### config.mk
export PLATFORM = asap7
export DESIGN_NAME = ps2_key_decoder
export DESIGN_NICKNAME = d
export VERILOG_FILES = /design/src/rtl/ps2_pkg.sv /design/src/rtl/ps2_frame_rx.sv /design/src/rtl/ps2_key_decoder.sv
export SDC_FILE = /design/constraint.sdc
export NUM_CORES = 1
export LEC_CHECK = 0
export CAP_MARGIN = 5
export CORE_MARGIN = 2
export CORE_UTILIZATION = 60
export CORNER = TC
export DETAILED_ROUTE_END_ITERATION = 8
export DONT_BUFFER_PORTS = 1
export PLACE_DENSITY = 0.78
export SYNTH_ARGS = -nofsm -noshare
export SYNTH_HDL_FRONTEND = slang
export SYNTH_SLANG_ARGS = --single-unit
### constraint.sdc
# times in ps, capacitances in fF
create_clock -name clk -period 480 [get_ports clk]
set_input_delay 24 -clock clk [delete_from_list [all_inputs] [get_ports clk]]
set_output_delay 24 -clock clk [all_outputs]
set_load 2 [all_outputs]
### src/rtl/ps2_pkg.sv
// Shared constants for the PS/2 keyboard front end: set-2 scan codes, key indices
// into the held mask, and the scan-code to key lookup.
package ps2_pkg;

    localparam logic [7:0] SC_EXT   = 8'hE0;
    localparam logic [7:0] SC_BRK   = 8'hF0;
    localparam logic [7:0] SC_UP    = 8'h75;
    localparam logic [7:0] SC_DOWN  = 8'h72;
    localparam logic [7:0] SC_LEFT  = 8'h6B;
    localparam logic [7:0] SC_RIGHT = 8'h74;
    localparam logic [7:0] SC_ENTER = 8'h5A;

    localparam int unsigned NUM_KEYS  = 5;
    localparam int unsigned KEY_UP    = 0;
    localparam int unsigned KEY_DOWN  = 1;
    localparam int unsigned KEY_LEFT  = 2;
    localparam int unsigned KEY_RIGHT = 3;
    localparam int unsigned KEY_ENTER = 4;

    typedef struct packed {
        logic       hit;
        logic [2:0] idx;
    } key_hit_t;

    // Arrows exist only as extended codes; Enter only as the plain code
    // (E0 5A is keypad Enter and is deliberately not mapped).
    function automatic key_hit_t key_lookup(input logic [7:0] code, input logic ext);
        key_hit_t r;
        r.hit = 1'b0;
        r.idx = 3'd0;
        if (ext) begin
            case (code)
                SC_UP:    begin r.hit = 1'b1; r.idx = 3'(KEY_UP);    end
                SC_DOWN:  begin r.hit = 1'b1; r.idx = 3'(KEY_DOWN);  end
                SC_LEFT:  begin r.hit = 1'b1; r.idx = 3'(KEY_LEFT);  end
                SC_RIGHT: begin r.hit = 1'b1; r.idx = 3'(KEY_RIGHT); end
                default:  ;
            endcase
        end else if (code == SC_ENTER) begin
            r.hit = 1'b1;
            r.idx = 3'(KEY_ENTER);
        end
        return r;
    endfunction

endpackage

### src/rtl/ps2_frame_rx.sv
// PS/2 frame receiver: synchronises the raw bus, samples 11-bit frames on falling
// ps2_clk edges, checks start/parity/stop and abandons stalled partial frames.
module ps2_frame_rx #(
    parameter int unsigned TIMEOUT_CYCLES = 50_000
) (
    input  logic       clk,
    input  logic       rst_sys,
    input  logic       ps2_clk,
    input  logic       ps2_data,
    output logic [7:0] rx_byte,
    output logic       byte_valid,
    output logic       err
);
    import ps2_pkg::*;

    localparam int unsigned TW = $clog2(TIMEOUT_CYCLES + 1);

    logic          clk_s1_q, clk_s2_q, clk_prev_q;
    logic          dat_s1_q, dat_s2_q;
    logic          fall;
    logic [3:0]    bit_cnt_q, bit_cnt_d;
    logic [7:0]    shift_q, shift_d;
    logic          parity_q, parity_d;
    logic [TW-1:0] tmo_q, tmo_d;
    logic [7:0]    byte_q, byte_d;
    logic          valid_q, valid_d;
    logic          err_q, err_d;

    // Two-flop synchronisers plus the edge register; idle bus is high.
    always_ff @(posedge clk) begin
        if (rst_sys) begin
            clk_s1_q   <= 1'b1;
            clk_s2_q   <= 1'b1;
            clk_prev_q <= 1'b1;
            dat_s1_q   <= 1'b1;
            dat_s2_q   <= 1'b1;
        end else begin
            clk_s1_q   <= ps2_clk;
            clk_s2_q   <= clk_s1_q;
            clk_prev_q <= clk_s2_q;
            dat_s1_q   <= ps2_data;
            dat_s2_q   <= dat_s1_q;
        end
    end

    assign fall = clk_prev_q & ~clk_s2_q;

    // Bit sequencing, frame check and timeout; an edge always beats a timeout.
    always_comb begin
        bit_cnt_d = bit_cnt_q;
        shift_d   = shift_q;
        parity_d  = parity_q;
        tmo_d     = tmo_q;
        byte_d    = byte_q;
        valid_d   = 1'b0;
        err_d     = 1'b0;
        if (fall) begin
            tmo_d = '0;
            if (bit_cnt_q == 4'd0) begin
                // A high start bit is dropped so the next edge can realign.
                if (!dat_s2_q) begin
                    bit_cnt_d = 4'd1;
                end else begin
                    err_d = 1'b1;
                end
            end else if (bit_cnt_q <= 4'd8) begin
                shift_d   = {dat_s2_q, shift_q[7:1]};
                bit_cnt_d = bit_cnt_q + 4'd1;
            end else if (bit_cnt_q == 4'd9) begin
                parity_d  = dat_s2_q;
                bit_cnt_d = 4'd10;
            end else begin
                bit_cnt_d = 4'd0;
                if ((^{shift_q, parity_q}) && dat_s2_q) begin
                    byte_d  = shift_q;
                    valid_d = 1'b1;
                end else begin
                    err_d = 1'b1;
                end
            end
        end else if (bit_cnt_q != 4'd0) begin
            if (tmo_q == TW'(TIMEOUT_CYCLES - 1)) begin
                tmo_d     = '0;
                bit_cnt_d = 4'd0;
                err_d     = 1'b1;
            end else begin
                tmo_d = tmo_q + 1'b1;
            end
        end else begin
            tmo_d = '0;
        end
    end

    // Receiver state register.
    always_ff @(posedge clk) begin
        if (rst_sys) begin
            bit_cnt_q <= 4'd0;
            shift_q   <= 8'h00;
            parity_q  <= 1'b0;
            tmo_q     <= '0;
            byte_q    <= 8'h00;
            valid_q   <= 1'b0;
            err_q     <= 1'b0;
        end else begin
            bit_cnt_q <= bit_cnt_d;
            shift_q   <= shift_d;
            parity_q  <= parity_d;
            tmo_q     <= tmo_d;
            byte_q    <= byte_d;
            valid_q   <= valid_d;
            err_q     <= err_d;
        end
    end

    assign rx_byte    = byte_q;
    assign byte_valid = valid_q;
    assign err        = err_q;

endmodule

### src/rtl/ps2_key_decoder.sv
// Maze-game keyboard front end: turns received set-2 bytes into single-cycle press
// pulses, tracking E0/F0 prefixes and suppressing typematic repeats.
module ps2_key_decoder #(
    parameter int unsigned TIMEOUT_CYCLES = 50_000
) (
    input  logic       clk,
    input  logic       rst_sys,
    input  logic       ps2_clk,
    input  logic       ps2_data,
    output logic       up,
    output logic       down,
    output logic       left,
    output logic       right,
    output logic       enter,
    output logic [7:0] scan_code,
    output logic       scan_valid,
    output logic       frame_err
);
    import ps2_pkg::*;

    logic [7:0]          rx_byte;
    logic                byte_valid;
    logic                rx_err;
    logic                ext_q, ext_d;
    logic                brk_q, brk_d;
    logic [NUM_KEYS-1:0] held_q, held_d;
    logic [NUM_KEYS-1:0] press;
    key_hit_t            hit;

    ps2_frame_rx #(
        .TIMEOUT_CYCLES(TIMEOUT_CYCLES)
    ) u_rx (
        .clk       (clk),
        .rst_sys   (rst_sys),
        .ps2_clk   (ps2_clk),
        .ps2_data  (ps2_data),
        .rx_byte   (rx_byte),
        .byte_valid(byte_valid),
        .err       (rx_err)
    );

    assign hit = key_lookup(rx_byte, ext_q);

    // Prefix tracking, held mask and press pulses; pulses ride on byte_valid.
    always_comb begin
        ext_d  = ext_q;
        brk_d  = brk_q;
        held_d = held_q;
        press  = '0;
        if (rx_err) begin
            ext_d = 1'b0;
            brk_d = 1'b0;
        end else if (byte_valid) begin
            if (rx_byte == SC_EXT) begin
                ext_d = 1'b1;
            end else if (rx_byte == SC_BRK) begin
                brk_d = 1'b1;
            end else begin
                ext_d = 1'b0;
                brk_d = 1'b0;
                if (hit.hit) begin
                    if (brk_q) begin
                        held_d[hit.idx] = 1'b0;
                    end else if (!held_q[hit.idx]) begin
                        press[hit.idx]  = 1'b1;
                        held_d[hit.idx] = 1'b1;
                    end
                end
            end
        end
    end

    // Decoder state register.
    always_ff @(posedge clk) begin
        if (rst_sys) begin
            ext_q  <= 1'b0;
            brk_q  <= 1'b0;
            held_q <= '0;
        end else begin
            ext_q  <= ext_d;
            brk_q  <= brk_d;
            held_q <= held_d;
        end
    end

    assign up         = press[KEY_UP];
    assign down       = press[KEY_DOWN];
    assign left       = press[KEY_LEFT];
    assign right      = press[KEY_RIGHT];
    assign enter      = press[KEY_ENTER];
    assign scan_code  = rx_byte;
    assign scan_valid = byte_valid;
    assign frame_err  = rx_err;

endmodule
### asap7_excerpts/config.mk
# From asap7/config.mk (excerpt)
# A value set with ?= is a default, which the design's own settings replace.
export DONT_USE_CELLS          = *x1p*_ASAP7* *xp*_ASAP7*
export DONT_USE_CELLS          += SDF* ICG*
export IO_PLACER_H             ?= M4
export IO_PLACER_V             ?= M5
export MIN_ROUTING_LAYER       ?= M2
export MIN_CLK_ROUTING_LAYER   ?= M4
export MAX_ROUTING_LAYER       ?= M7
### asap7_excerpts/tech.lef
# From asap7/lef/asap7_tech_1x_201209.lef (excerpt)
LAYER M1
  TYPE ROUTING ;
  DIRECTION VERTICAL ;
  PITCH 0.036 ;
  WIDTH 0.018 ;
END M1
LAYER M2
  TYPE ROUTING ;
  DIRECTION HORIZONTAL ;
  WIDTH 0.018 ;
  PITCH 0.045 0.036 ;
END M2
LAYER M3
  TYPE ROUTING ;
  DIRECTION VERTICAL ;
  PITCH 0.036 ;
  WIDTH 0.018 ;
END M3
LAYER M4
  TYPE ROUTING ;
  DIRECTION HORIZONTAL ;
  PITCH 0.048 ;
  WIDTH 0.024 ;
END M4
LAYER M5
  TYPE ROUTING ;
  DIRECTION VERTICAL ;
  PITCH 0.048 ;
  WIDTH 0.024 ;
END M5
LAYER M6
  TYPE ROUTING ;
  DIRECTION HORIZONTAL ;
  PITCH 0.064 ;
  WIDTH 0.032 ;
END M6
LAYER M7
  TYPE ROUTING ;
  DIRECTION VERTICAL ;
  PITCH 0.064 ;
  WIDTH 0.032 ;
  TYPE ROUTING ;
  DIRECTION VERTICAL ;
END M7
# From asap7/lef/asap7sc7p5t_28_R_1x_220121a.lef (excerpt)
SITE asap7sc7p5t
  CLASS CORE ;
  SIZE 0.054 BY 0.270 ;
END asap7sc7p5t
### asap7_excerpts/setRC.tcl
# From asap7/setRC.tcl (excerpt)
# Resistance in kohm and capacitance in fF, per um of wire. Final timing uses extracted values instead.
set_layer_rc -layer M2 -resistance 4.62311E-02 -capacitance 1.84542E-01
set_layer_rc -layer M3 -resistance 3.63251E-02 -capacitance 1.53955E-01
set_layer_rc -layer M4 -resistance 2.03083E-02 -capacitance 1.89434E-01
set_layer_rc -layer M5 -resistance 1.93005E-02 -capacitance 1.71593E-01
set_layer_rc -layer M6 -resistance 1.18619E-02 -capacitance 1.76146E-01
set_layer_rc -layer M7 -resistance 1.25311E-02 -capacitance 1.47030E-01
set_wire_rc -signal -resistance 3.23151E-02 -capacitance 1.73323E-01
set_wire_rc -clock -resistance 5.13971E-02 -capacitance 1.44549E-01
### asap7_excerpts/cells.lib
/* Parts of the Liberty data used for synthesis and timing (excerpt, values as in the source).
   Cells: for some kinds of gate, the type with the most instances after synthesis (run 1). It also
   covers part of the worst setup path after layout (run 1). Some of that path's arcs have their
   delay table, with only the index points near the path's slews and loads. Of an arc's conditions,
   only those that set its delay on the path are kept. Further tables are examples, with their first
   few index points only. All files have the units and conditions of the first. Other cells,
   attributes and tables are omitted. */
/* asap7/lib/NLDM/asap7sc7p5t_AO_RVT_TT_nldm_211120.lib.gz */
library (asap7sc7p5t_AO_RVT_TT_nldm_211120) {
  delay_model : table_lookup;
  capacitive_load_unit (1,ff);
  leakage_power_unit : "1pW";
  time_unit : "1ps";
  voltage_unit : "1V";
  nom_temperature : 25;
  nom_voltage : 0.7;
  operating_conditions (PVT_0P7V_25C) {
    process : 1;
    temperature : 25;
    voltage : 0.7;
  }
  lu_table_template (delay_template_7x7_x1) {
    variable_1 : input_net_transition;
    variable_2 : total_output_net_capacitance;
  }
  cell (AOI221x1_ASAP7_75t_R) {
    area : 0.20412;
    pin (Y) {
      direction : output;
      function : "(!A1 * !B1 * !C) + (!A1 * !B2 * !C) + (!A2 * !B1 * !C) + (!A2 * !B2 * !C)";
      timing () {
        related_pin : "B1";
        timing_sense : negative_unate;
        timing_type : combinational;
        when : "(A1 * !A2 * B2 * !C)";
        cell_rise (delay_template_7x7_x1) {
          index_1 ("20, 40, 80");
          index_2 ("0.72, 1.44, 2.88");
          values ( \
            "16.8971, 21.2242, 29.6659", \
            "20.335, 25.5913, 34.7657", \
            "25.2162, 31.8179, 42.8867" \
          );
        }
      }
    }
    pin (A1) {
      direction : input;
      capacitance : 0.882277;
    }
    pin (A2) {
      direction : input;
      capacitance : 0.835462;
    }
    pin (B1) {
      direction : input;
      capacitance : 0.88196;
    }
    pin (B2) {
      direction : input;
      capacitance : 0.841105;
    }
    pin (C) {
      direction : input;
      capacitance : 0.869254;
    }
  }
}
/* asap7/lib/NLDM/asap7sc7p5t_INVBUF_RVT_TT_nldm_220122.lib.gz */
library (asap7sc7p5t_INVBUF_RVT_TT_nldm_211120) {
  lu_table_template (delay_template_7x7_x1) {
    variable_1 : input_net_transition;
    variable_2 : total_output_net_capacitance;
  }
  cell (INVx1_ASAP7_75t_R) {
    area : 0.04374;
    leakage_power () {
      value : 51.1588;
    }
    pin (Y) {
      direction : output;
      function : "!A";
      timing () {
        related_pin : "A";
        timing_sense : negative_unate;
        timing_type : combinational;
        cell_fall (delay_template_7x7_x1) {
          index_1 ("40, 80");
          index_2 ("1.44, 2.88, 5.76, 11.52");
          values ( \
            "17.8226, 24.5832, 35.049, 53.655", \
            "23.7179, 33.1966, 47.1425, 68.0362" \
          );
        }
      }
    }
    pin (A) {
      direction : input;
      capacitance : 0.619928;
    }
  }
}
/* asap7/lib/NLDM/asap7sc7p5t_OA_RVT_TT_nldm_211120.lib.gz */
library (asap7sc7p5t_OA_RVT_TT_nldm_211120) {
  lu_table_template (delay_template_7x7_x1) {
    variable_1 : input_net_transition;
    variable_2 : total_output_net_capacitance;
  }
  cell (OA211x2_ASAP7_75t_R) {
    area : 0.11664;
    leakage_power () {
      value : 158.446;
    }
    pin (Y) {
      direction : output;
      function : "(A1 * B * C) + (A2 * B * C)";
    }
    pin (A1) {
      direction : input;
      capacitance : 0.488092;
    }
    pin (A2) {
      direction : input;
      capacitance : 0.516908;
    }
    pin (B) {
      direction : input;
      capacitance : 0.393812;
    }
    pin (C) {
      direction : input;
      capacitance : 0.404454;
    }
  }
  cell (OA33x2_ASAP7_75t_R) {
    area : 0.1458;
    pin (Y) {
      direction : output;
      function : "(A1 * B1) + (A1 * B2) + (A1 * B3) + (A2 * B1) + (A2 * B2) + (A2 * B3) + (A3 * B1) + (A3 * B2) + (A3 * B3)";
      timing () {
        related_pin : "A2";
        timing_sense : positive_unate;
        timing_type : combinational;
        when : "(!A1 * !A3 * B1 * B2 * !B3)";
        cell_fall (delay_template_7x7_x1) {
          index_1 ("20, 40, 80");
          index_2 ("1.44, 2.88, 5.76, 11.52");
          values ( \
            "43.9112, 48.3979, 55.4549, 66.9661", \
            "48.9388, 53.4201, 60.4654, 71.9837", \
            "57.9186, 62.5372, 69.6828, 81.2595" \
          );
        }
      }
    }
    pin (A1) {
      direction : input;
      capacitance : 0.515753;
    }
    pin (A2) {
      direction : input;
      capacitance : 0.48583;
    }
    pin (A3) {
      direction : input;
      capacitance : 0.550441;
    }
    pin (B1) {
      direction : input;
      capacitance : 0.548862;
    }
    pin (B2) {
      direction : input;
      capacitance : 0.529477;
    }
    pin (B3) {
      direction : input;
      capacitance : 0.585068;
    }
  }
}
/* asap7/lib/NLDM/asap7sc7p5t_SEQ_RVT_TT_nldm_220123.lib */
library (asap7sc7p5t_SEQ_RVT_TT_nldm_220123) {
  lu_table_template (delay_template_7x7) {
    variable_1 : input_net_transition;
    variable_2 : total_output_net_capacitance;
  }
  power_lut_template (passive_power_template_7x1) {
    variable_1 : input_transition_time;
  }
  cell (DFFHQNx1_ASAP7_75t_R) {
    area : 0.2916;
    leakage_power () {
      value : 229.737;
    }
    pin (QN) {
      direction : output;
      function : "IQN";
      timing () {
        related_pin : "CLK";
        timing_sense : non_unate;
        timing_type : rising_edge;
        cell_rise (delay_template_7x7) {
          index_1 ("40, 80, 160");
          index_2 ("1.44, 2.88, 5.76, 11.52");
          values ( \
            "62.1524, 70.0953, 83.3979, 107.046", \
            "69.5804, 77.5282, 90.8352, 114.478", \
            "79.7006, 87.6505, 100.964, 124.6" \
          );
        }
      }
    }
    pin (CLK) {
      direction : input;
      capacitance : 0.474736;
      internal_power () {
        when : "(!D * !QN)";
        fall_power (passive_power_template_7x1) {
          index_1 ("5, 10, 20");
          values ( \
            "0.573837, 0.570405, 0.564506" \
          );
        }
      }
    }
    pin (D) {
      direction : input;
      capacitance : 0.558822;
    }
    ff (IQN,IQNN) {
      clocked_on : "CLK";
      next_state : "!D";
    }
  }
}
/* asap7/lib/NLDM/asap7sc7p5t_SIMPLE_RVT_TT_nldm_211120.lib.gz */
library (asap7sc7p5t_SIMPLE_RVT_TT_nldm_211120) {
  lu_table_template (delay_template_7x7_x1) {
    variable_1 : input_net_transition;
    variable_2 : total_output_net_capacitance;
  }
  cell (AND4x1_ASAP7_75t_R) {
    area : 0.10206;
    leakage_power () {
      value : 92.1278;
    }
    pin (Y) {
      direction : output;
      function : "(A * B * C * D)";
      timing () {
        related_pin : "B";
        timing_sense : positive_unate;
        timing_type : combinational;
        cell_rise (delay_template_7x7_x1) {
          index_1 ("40, 80");
          index_2 ("1.44, 2.88, 5.76");
          values ( \
            "39.8292, 46.6872, 59.0501", \
            "46.3338, 53.5603, 66.1227" \
          );
        }
      }
    }
    pin (A) {
      direction : input;
      capacitance : 0.59462;
    }
    pin (B) {
      direction : input;
      capacitance : 0.552521;
    }
    pin (C) {
      direction : input;
      capacitance : 0.549304;
    }
    pin (D) {
      direction : input;
      capacitance : 0.567779;
    }
  }
  cell (NAND2x1_ASAP7_75t_R) {
    area : 0.08748;
    leakage_power () {
      value : 91.2355;
    }
    pin (Y) {
      direction : output;
      function : "(!A) + (!B)";
    }
    pin (A) {
      direction : input;
      capacitance : 0.990183;
    }
    pin (B) {
      direction : input;
      capacitance : 0.990331;
    }
  }
  cell (OR5x1_ASAP7_75t_R) {
    area : 0.11664;
    pin (Y) {
      direction : output;
      function : "(A) + (B) + (C) + (D) + (E)";
      timing () {
        related_pin : "E";
        timing_sense : positive_unate;
        timing_type : combinational;
        cell_fall (delay_template_7x7_x1) {
          index_1 ("40, 80");
          index_2 ("2.88, 5.76, 11.52");
          values ( \
            "63.4548, 75.3126, 95.836", \
            "68.4875, 80.4544, 101.062" \
          );
        }
      }
    }
    pin (A) {
      direction : input;
      capacitance : 0.516661;
    }
    pin (B) {
      direction : input;
      capacitance : 0.469667;
    }
    pin (C) {
      direction : input;
      capacitance : 0.468006;
    }
    pin (D) {
      direction : input;
      capacitance : 0.468636;
    }
    pin (E) {
      direction : input;
      capacitance : 0.505944;
    }
  }
}
Use of the excerpt's cells after synthesis (run 1).
Cells by type: DFFHQNx1 (count 51, total area 14.872 um^2); NAND2x1 (count 31, total area 2.712 um^2); INVx1 (count 28, total area 1.225 um^2); AND4x1 (count 17, total area 1.735 um^2); OA211x2 (count 14, total area 1.633 um^2); OR5x1 (count 4, total area 0.467 um^2); AOI221x1 (count 1, total area 0.204 um^2); OA33x2 (count 1, total area 0.146 um^2); other types (20) (count 143, total area 15.557 um^2); all cells (count 290, total area 38.550 um^2).

Cell delays on the worst setup path of the routed design (run 1). Loads are pin plus wire capacitance. Wire resistance can move a delay away from a plain table lookup.

Path kind: reg2out. Launch clock arrival: 57.1 ps.

Arcs: DFFHQNx1 (arc CLK->QN, edge in and out rise->rise, wire delay to the input 0.0 ps, input slew 44.6 ps, load 4.48 fF, arc delay 78.2 ps); INVx1 (arc A->Y, edge in and out rise->fall, wire delay to the input 0.3 ps, input slew 52.1 ps, load 4.22 fF, arc delay 32.4 ps); OR5x1 (arc E->Y, edge in and out fall->fall, wire delay to the input 0.2 ps, input slew 40.8 ps, load 3.31 fF, arc delay 65.1 ps); OA33x2 (arc A2->Y, edge in and out fall->fall, wire delay to the input 0.4 ps, input slew 35.8 ps, load 2.99 fF, arc delay 52.5 ps); AND2x2 (arc B->Y, edge in and out fall->fall, wire delay to the input 0.3 ps, input slew 23.0 ps, load 5.61 fF, arc delay 33.2 ps); AOI221x1 (arc B1->Y, edge in and out fall->rise, wire delay to the input 0.3 ps, input slew 24.6 ps, load 2.69 fF, arc delay 29.6 ps); AND4x1 (arc B->Y, edge in and out rise->rise, wire delay to the input 0.2 ps, input slew 45.8 ps, load 2.23 fF, arc delay 44.4 ps).

Data arrival time: 394.6 ps. Data required time: 456.0 ps. Setup slack: 61.4 ps.

==> results of run 1 <==
## worst min path at each step
stage	slack, ps	from	endpoint	depth (start not counted)
detailed placement	25	rst_sys	u_rx.rx_byte[4]	1
floorplan	34	ps2_clk	u_rx.clk_s1_q	1
finish	10	rst_sys	u_rx.clk_s2_q	2
global route	11	rst_sys	u_rx.clk_s2_q	2
CTS	11	rst_sys	u_rx.clk_s2_q	2
global placement	25	rst_sys	u_rx.rx_byte[0]	1
## registers in the layout, summed over array words and instances, names as in the netlist, 4 cells and up
signal          count
u_rx.rx_byte        8
held_q              5
u_rx.shift_q        8
u_rx.tmo_q         16
u_rx.bit_cnt_q      4
## per-stage QoR
stage / utilization [%] / hold WS [ps]
final: 65.49 / 9.966
after global routing: 65.49 / 11.25
after CTS: 65.49 / 10.73
after detailed placement: 63.34 / 24.93
after global placement: 63.34 / 24.83
after floorplan: - / 34.12
## per-layer routing
layer	vias to the layer above	wire, um	track usage, %
M5	0	9	1.053
M2	1362	242	11.14
M1	1028	-	-
M7	-	0	0
M6	0	0	0
M3	98	311	10.83
M4	16	51	2.240
## worst max-delay path: cells and delay by family, from the launching register on
family / cells / cell delay [ps]
AOI/OAI and AO/OA: 2 / 82
and+or+nand+nor: 3 / 143
buffers and inverters: 1 / 32
DFF: 1 / 78
## cells by family (layout without fill, tap and decap cells)
group,Yosys count,in the layout,share of synthesized area (%)
xor+xnor,15,15,6.278
flops,51,51,38.58
buf+inv,40,44,5.446
simple gates,130,130,32.00
compound gates,54,54,17.70
## repair_timing
| action | in CTS | in global routing |
|---|---|---|
| gates resized for setup | 0 | 0 |
| setup endpoints to repair | 0 | 0 |
| hold buffers | 9 | 0 |
| setup buffers | 0 | 0 |
| endpoints found under the hold margin | 14 | 0 |
## where the power goes
part | switching [mW] | total [mW] | internal (mW) | leakage (nW)
clock | 0.0376 | 0.0608 | 0.0232 | 0.784
combinational | 0.00397 | 0.00638 | 0.00239 | 23.7
sequential | 0.000581 | 0.126 | 0.125 | 11.2
total | 0.0422 | 0.193 | 0.151 | 35.6
## cell type report
class | instances | area (um^2)
Timing Repair Buffer | 9 | 0.6561
Multi-Input combinational cell | 199 | 21.58
Tap cell | 58 | 1.691
Fill cell | 302 | 21.45
Clock buffer | 7 | 0.6853
Inverter | 28 | 1.225
Sequential cell | 51 | 14.87
## cell usage in the layout, fill, tap and decap left out
master / n
NOR3x1: 4
AOI211x1: 11
BUFx4f: 1
BUFx2: 14
XNOR2x2: 9
AND5x1: 3
NOR2x1: 14
NAND2x1: 31
BUFx10: 1
OR5x1: 4
OR4x1: 10
AOI21x1: 3
AOI221x1: 1
OAI21x1: 7
OA21x2: 8
OA33x2: 1
NAND3x1: 1
OA211x2: 14
AND4x1: 17
OR2x2: 10
AND2x2: 10
XNOR2x1: 1
AO21x1: 6
XOR2x2: 5
OR3x1: 9
DFFHQNx1: 51
OAI22x1: 2
INVx1: 28
AO32x1: 1
AND3x1: 17
==> impl_results.md, run 1 <==
* Status: finished clean
* Post-route ant nets at 0
* Power Total at 192.9 uW
* Row count at 29
* Main synth FF type: DFFHQNx1
* Mapped Avg Cell Area at 0.1329 um^2
* Number of global-route vias before repair at 2312
* Final worst path period share at 87.21%
* Top cells by count, synth: DFFHQNx1 (51), NAND2x1 (31), INVx1 (28)
* Area growth from synthesis to layout at 5.596%
* CP max stage delay at 78 ps
* Vias at 2504
* Max Buffers Root-to-Sink at 2
* Die height at 12.02 um
* Slew at the pin closest to its max-slew limit at 145.1 ps
* Post-DP Area at 39.37 um^2
* Final worst setup slack at 61.38 ps
* CTS tree: built
* Crit. Startpoint: u_rx.rx_byte[2]
* Post-Layout Inst Area at 40.71 um^2
* Die area at 144.4 um^2
* Total CTS buffers at 5
* IO Port Bufs at 0
* Worst Path Max Fanout at 7
* Slew Viols, Final at 0
* Startpoint types: flop
* Clock sink count at 51
* Crit Reg-Reg Startpoint: u_rx.tmo_q[3]
* Residual DRC at 0
* Layout cell share with drive strength beyond 1 at 24.83%
* CTS H-Tree Depth at 2
* Most common cell in the synthesized netlist: DFFHQNx1
* Vias per cell at 7.114
* Maxcap violations at 0
* Cells after Synth at 290
* Max Clock Skew at 7.014 ps
* Worst path slowest cell: DFFHQNx1
* Sum Neg Setup Slack at 0 ps
* Max rail drop VDD at 1261 uV
* Top-area cell type share of the netlist area at 38.58%
* P_leak at 35.63 nW
* Critical path arrival at 395 ps
* Sequential share of the synthesized area at 38.58%
* Count of cell types in the netlist at 28
* Mapped Area at 38.55 um^2
* CP Data Required Time at 456 ps
* CTS Root Cell: BUFx2
* CP endpoint kind: output pin
* Starting Density at 62.02%
* Post-synthesis register bit count at 51
* WL final at 615 um
* Max Fclk at 2.389 GHz
* I/O pin count at 19
* Core box area at 62.15 um^2
* Syn_nets at 294
* Global route overflow at 0
* Initial drt markers at 122
* WL/cell at 1.747 um
* Ys Warns at 1
* Ant diodes at 0
* Final Hold Fails at 0
* CTS clock-pin slew for the worst setup and hold paths at 45 ps
* Power per cell area at 4738 nW/um^2
* CP Class: flop to output pin
* Worst hold path class: primary input to flop
* Worst Setup EP: right
* Tot GR Track Use at 5.227%
* Final HPWL DP at 457.6 um
* Setup WS pre-CTS at 129.8 ps
* RSZ-0062 raised after global routing: no
* Period minus WS final at 418.6 ps
* Skew-Pair Late Insertion Delay at 58 ps
* Worst-case register-to-register setup slack at 124 ps
* Layout Nets at 298
* Final std cells w/o fill at 352
* Synth area leader: DFFHQNx1
* Final setup vio count at 0
* First-pass GRT wire length at 1044 um
* R2R depth at 6
* Top cells by area, synth: DFFHQNx1 (39%), NAND2x1 (7.0%), AOI211x1 (5.0%), AND4x1 (4.5%), OA211x2 (4.2%)
* Iteration count of the initial detailed-routing pass at 4
* Dpl cells at 336
* Largest net degree at the start of global routing at 22
* Placer Congestion at 0.5531
* Die Wd at 12.02 um
* Crit path cell chain: INVx1, OR5x1, OA33x2, AND2x2, AOI221x1, AND4x1
* Rel. slew slack at 54.67%
* Async SR Flop Fraction at 0%
* Worst R2R End: u_rx.tmo_q[15]
Note: power is estimated with default switching activity, not from simulation.
==> inputs of run 2 (changes only) <==
Settings changed: CORE_UTILIZATION 60 to 40, PLACE_DENSITY 0.78 to default.
==> run 2 against run 1 <==
  * Core utilization fell by 21 points
  * Routed wire length rose by 3.9%
  * Cell count rose by 2.8%
  * Critical path type unchanged
  * Largest cell class unchanged
  * Highest routed layer unchanged
==> impl_results.md, run 2 (synthesis gave the netlist of run 1 again) <==
* Rel. slew slack at 55.29% (+0.62 points)
* Sum Neg Setup Slack at 0 ps (unchanged)
* Placer Congestion at 0.5453 (-1.4%)
* Status: finished clean
* WL final at 639 um (+3.9%)
* Slew Viols, Final at 0 (unchanged)
* CP Data Required Time at 456 ps (about the same)
* Sw frac at 23.02% (+1.2 points)
* Critical path arrival at 393 ps (-2 ps)
* Slew at the pin closest to its max-slew limit at 143.1 ps (-1.982 ps)
* Total CTS buffers at 5 (unchanged)
* Max rail drop VDD at 1562 uV (+24%)
* Core box area at 91.85 um^2 (+48%)
* IO Port Bufs at 0 (unchanged)
* Max Buffers Root-to-Sink at 2 (unchanged)
* Hold path startpoint: rst_sys
* Area growth from synthesis to layout at 5.672% (about the same)
* Final HPWL DP at 474.5 um (+3.7%)
* Register Area at 14.87 um^2 (unchanged)
* Number of global-route vias before repair at 2170 (-6.1%)
* First-pass GRT wire length at 1044 um (unchanged)
* Skew-Pair Late Insertion Delay at 57 ps (about the same)
* Max reg flops at 16 (unchanged)
* Cts repair resizes at 0 (unchanged)
* Clock power frac at 28.0% (-3.5 points)
* Vias at 2441 (-2.5%)
* CP endpoint kind: output pin
* Period minus WS final at 416.7 ps (-1.880 ps)
* Worst hold path class: primary input to flop
* Layout cell share with drive strength beyond 1 at 24.32% (-0.51 points)
* WL/cell at 1.765 um (+1.0%)
* I/O pin count at 19 (unchanged)
* Final setup vio count at 0 (unchanged)
* Crit Reg-Reg Startpoint: u_rx.tmo_q[3]
* Leading cell type in the layout, fill and taps excluded: DFFHQNx1
* Worst Path Max Fanout at 7 (unchanged)
* Seq pwr share at 68.6% (+3.4 points)
* M3 Wirelength at 289 um (-7.1%)
* CTS H-Tree Depth at 2 (unchanged)
* Residual DRC at 0 (unchanged)
* P_leak at 35.13 nW (-1.4%)
* Tot GR Track Use at 4.076% (-1.2 points)
* Vias per cell at 6.743 (-5.2%)
* Iteration count of the initial detailed-routing pass at 3 (-1)
* Ant diodes at 0 (unchanged)
* Area of the multi-input gates at 21.58 um^2 (unchanged)
* CTS tree: built
* CTS clock-pin slew for the worst setup and hold paths at 45 ps (about the same)
* Initial drt markers at 40 (-67%)
* Die height at 13.82 um (+15%)
* Switch Pwr at 42.18 uW (about the same)
* Largest net degree at the start of global routing at 22 (unchanged)
* Die area at 190.9 um^2 (+32%)
* Crit. Startpoint: u_rx.rx_byte[2]
* Reg with most FFs: u_rx.tmo_q
* Pint at 141.0 uW (-6.4%)
* RSZ-0062 raised after global routing: no
* Maxcap violations at 0 (unchanged)
* Final worst path period share at 86.82% (-0.39 points)
* Starting Density at 41.97% (-20 points)
* Post-route ant nets at 0 (unchanged)
* Commonest cells after routing, fill and taps aside: DFFHQNx1 (51), NAND2x1 (31), INVx1 (28)
* Final Hold Fails at 0 (unchanged)
* Combinational power share at 3.4% (about the same)
* CP Class: flop to output pin
* Clock sink count at 51 (unchanged)
* Die Wd at 13.82 um (+15%)
* Max Fclk at 2.400 GHz (+0.45%)
* Row count at 35 (+21%)
* Layout Nets at 296 (-0.67%)
* Startpoint types: flop
* Fill cells at 459 (+52%)
* Global route overflow at 0 (unchanged)
* CTS Root Cell: BUFx2
* M4 wire len at 40 um (-22%)
* Power Total at 183.3 uW (-5.0%)
* Power per cell area at 4498 nW/um^2 (-5.1%)
* Wl on M2 at 294 um (+21%)
* Max Clock Skew at 6.704 ps (-0.3102 ps)
[run 2: worst paths after layout]
path                     end  slack, ps  depth (start not counted)
max                     left         63                          6
min          u_rx.rx_byte[0]          4                          2
max reg2reg   u_rx.tmo_q[15]        126                          6
min reg2reg    u_rx.dat_s2_q         44                          1
[run 2: metrics by stage]
stage	cells	hold WS, ps	util, %	setup WS, ps	area (um^2)
4_1_cts	362	1.551	44.35	60.84	40.74
5_1_grt	362	1.647	44.35	47.19	40.74
2_1_floorplan	290	34.12	-	142.5	38.55
6_report	362	4.257	44.35	63.26	40.74
3_5_place_dp	348	26.23	43.24	129.4	39.72
3_3_place_gp	348	25.39	43.24	131.6	39.72
[run 2: layout make-up]
class / count / share of cell area, %
multi-input combinational: 199 / 52.97
clock inverter: 1 / 0.1790
timing repair buffer: 7 / 1.253
inverter: 28 / 3.006
tap: 70 / 5.011
sequential: 51 / 36.51
clock buffer: 6 / 1.074
[run 2: worst max-delay path: stages (launching register included)]
cell and delay (ps):
DFFHQNx1 78, INVx1 33, OR5x1 65, OA33x2 53, AND2x2 33, AOI221x1 28
AND4x1 44
[run 2: what timing repair did]
item,CTS,global route
setup buffers,0,0
hold endpoints to repair,14,0
hold buffers,7,0
[run 2: power by group through the flow]
stage	clock network [mW]	logic (mW)	registers (mW)
floorplan	0	0.00543	0.131
global placement	0	0.00448	0.132
detailed placement	0	0.00448	0.132
CTS	0.0534	0.00628	0.126
global route	0.0560	0.00659	0.126
finish	0.0513	0.00622	0.126
[run 2: routing by layer]
metal  vias up  part of all wire (%)  GRT usage (%)
M7           -                     0              0
M6           0                     0              0
M5           0                   2.2         0.9603
M4          14                   6.3          1.592
M3          72                    45          7.478
M2        1330                    46          9.851
M1        1025                     -              -
==> inputs of run 3 (changes only) <==
Settings changed: HOLD_SLACK_MARGIN from default to 10.0.
==> run 3 against run 2 <==
  * Clock power barely moved
  * Total power rose by 0.10%
  * Via count increased by 0.70%
  * Combinational power is 3% higher
  * Setup slack barely moved
  * First-iteration DRC count grew 2.5%
  * Register-to-register slack about the same
  * Global-route usage hardly changed
  * Sequential share of layout area down 0.13 points
  * Critical path depth did not move
  * Worst hold slack improved by 7.2 ps
==> impl_results.md, run 3 (synthesis gave the netlist of run 1 again) <==
* Status: finished clean
* Residual DRC at 0 (unchanged)
* Worst R2R End: u_rx.tmo_q[15]
* Starting Density at 41.97% (unchanged)
* Dpl cells at 348 (unchanged)
* P_leak at 35.33 nW (+0.57%)
* Crit path cell chain: INVx1, OR5x1, OA33x2, AND2x2, AOI221x1, AND4x1
* Max Clock Skew at 7.025 ps (+0.3209 ps)
* CTS H-Tree Depth at 2 (unchanged)
* Layout Nets at 298 (+0.68%)
* WL final at 640 um (+0.16%)
* Cts repair resizes at 0 (unchanged)
* Rel. slew slack at 55.35% (+0.065 points)
* Buf+Inv Stages, Crit Path at 1 (unchanged)
* Commonest cells after routing, fill and taps aside: DFFHQNx1 (51), NAND2x1 (31), INVx1 (28)
* Initial drt markers at 41 (+2.5%)
* Leading cell type in the layout, fill and taps excluded: DFFHQNx1
* Hold Crit Depth at 2 (unchanged)
* Number of global-route vias before repair at 2178 (+0.37%)
* Post-DP Area at 39.72 um^2 (unchanged)
* Post-route ant nets at 0 (unchanged)
* First-pass GRT wire length at 1046 um (+0.19%)
* Wl on M2 at 293 um (-0.34%)
* Row count at 35 (unchanged)
* Slew at the pin closest to its max-slew limit at 142.9 ps (-0.2093 ps)
* Area growth from synthesis to layout at 6.050%
* IO Port Bufs at 0 (unchanged)
* Final std cells w/o fill at 364 (+0.55%)
* Slew Viols, Final at 0 (unchanged)
* Global route overflow at 0 (unchanged)
* CP Class: flop to output pin
* Final worst path period share at 86.82% (about the same)
* Vias per cell at 6.753 (+0.14%)
* Worst path slowest cell: DFFHQNx1
* Setup Buffers After CTS at 0 (unchanged)
* Tot GR Track Use at 4.083% (+0.0071 points)
* CTS tree: built
* WL/cell at 1.758 um (-0.39%)
* CTS clock-pin slew for the worst setup and hold paths at 45 ps (about the same)
* Maxcap violations at 0 (unchanged)
* Largest net degree at the start of global routing at 22 (unchanged)
* Critical path arrival at 393 ps (about the same)
* Total CTS buffers at 5 (unchanged)
* Power Total at 183.4 uW (+0.10%)
* I/O pin count at 19 (unchanged)
* Max reg flops at 16 (unchanged)
* Ant diodes at 0 (unchanged)
* CTS Root Cell: BUFx2
* Crit Reg-Reg Startpoint: u_rx.tmo_q[3]
* Max Buffers Root-to-Sink at 2 (unchanged)
* Clock sink count at 51 (unchanged)
* Final HPWL DP at 474.5 um (unchanged)
* Die area at 190.9 um^2 (unchanged)
* Delay-heaviest family, CP: simple AND/OR/NAND/NOR gates
* Skew-Pair Late Insertion Delay at 58 ps (about the same)
* Period minus WS final at 416.8 ps (+0.01070 ps)
* CP endpoint kind: output pin
* Hold path startpoint: rst_sys
* Fill cells at 461 (+0.44%)
* Vias at 2458 (+0.70%)
* Core box area at 91.85 um^2 (unchanged)
* Final setup vio count at 0 (unchanged)
* Post-Layout Inst Area at 40.88 um^2 (+0.36%)
* Reg with most FFs: u_rx.tmo_q
* Max rail drop VDD at 1562 uV (about the same)
* Worst Path Max Fanout at 7 (unchanged)
* R2R depth at 6 (unchanged)
* CP max stage delay at 78 ps (about the same)
* Sum Neg Setup Slack at 0 ps (unchanged)
* Startpoint types: flop
* Power per cell area at 4487 nW/um^2 (-0.26%)
* CP Data Required Time at 456 ps (about the same)
* Final Hold Fails at 0 (unchanged)
* M4 wire len at 41 um (+2.5%)
* RSZ-0062 raised after global routing: no
* Layout cell share with drive strength beyond 1 at 24.83% (+0.51 points)
* M3 Wirelength at 289 um (unchanged)
* Worst hold path class: primary input to flop
* Iteration count of the initial detailed-routing pass at 3 (unchanged)
* Hold Crit Endpoint: u_rx.clk_s2_q
* Die height at 13.82 um (unchanged)
* Max Fclk at 2.400 GHz (about the same)
* Placer Congestion at 0.5453 (unchanged)
* Die Wd at 13.82 um (unchanged)
* Worst-case register-to-register setup slack at 126 ps (about the same)
[run 3: cell count changes in the layout (fill, tap and decap cells not counted)]
cell,change
BUFx2,+2
[run 3: worst max-delay path by stage]
stage / start / to / cells past startpoint
after floorplan: u_rx.tmo_q[3] / u_rx.tmo_q[15] / 6
after global placement: u_rx.tmo_q[3] / u_rx.tmo_q[15] / 6
after detailed placement: u_rx.tmo_q[3] / u_rx.tmo_q[15] / 6
after CTS: u_rx.rx_byte[2] / left / 6
after global routing: u_rx.rx_byte[2] / up / 6
final: u_rx.rx_byte[2] / left / 6
[run 3: power breakdown]
| group | internal [mW] | switching [mW] | total, mW |
|---|---|---|---|
| clock | 0.0137 | 0.0377 | 0.0514 |
| sequential | 0.125 | 0.000598 | 0.126 |
| combinational | 0.00239 | 0.00396 | 0.00638 |
| total | 0.141 | 0.0423 | 0.183 |
[run 3: per-layer routing]
| metal | vias to the layer above | track usage, % | share of wire, % |
|---|---|---|---|
| M1 | 1029 | - | - |
| M2 | 1344 | 9.851 | 46 |
| M3 | 71 | 7.462 | 45 |
| M4 | 14 | 1.592 | 6.4 |
| M5 | 0 | 1.023 | 2.5 |
| M6 | 0 | 0 | 0 |
| M7 | - | 0 | 0 |
[run 3: timing repair]
| action | 4_1_cts | 5_1_grt |
|---|---|---|
| hold buffers | 9 | 0 |
| hold endpoints to repair | 14 | 0 |
| endpoints found under the setup margin | 0 | 0 |
[run 3: area by class of cell]
type	count	area (um^2)	share of cell area, %
multi-input combinational	199	21.58	52.78
sequential	51	14.87	36.38
tap	70	2.041	4.993
inverter	28	1.225	2.996
timing repair buffer	9	0.6561	1.605
clock buffer	6	0.4374	1.070
clock inverter	1	0.07290	0.1783
[run 3: per-stage QoR]
step	hold WS, ps	util [%]	setup slack, ps
finish	11.50	44.51	63.25
global route	11.62	44.51	47.19
CTS	10.12	44.51	60.84
detailed placement	26.23	43.24	129.4
global placement	25.39	43.24	131.6
floorplan	34.12	-	142.5
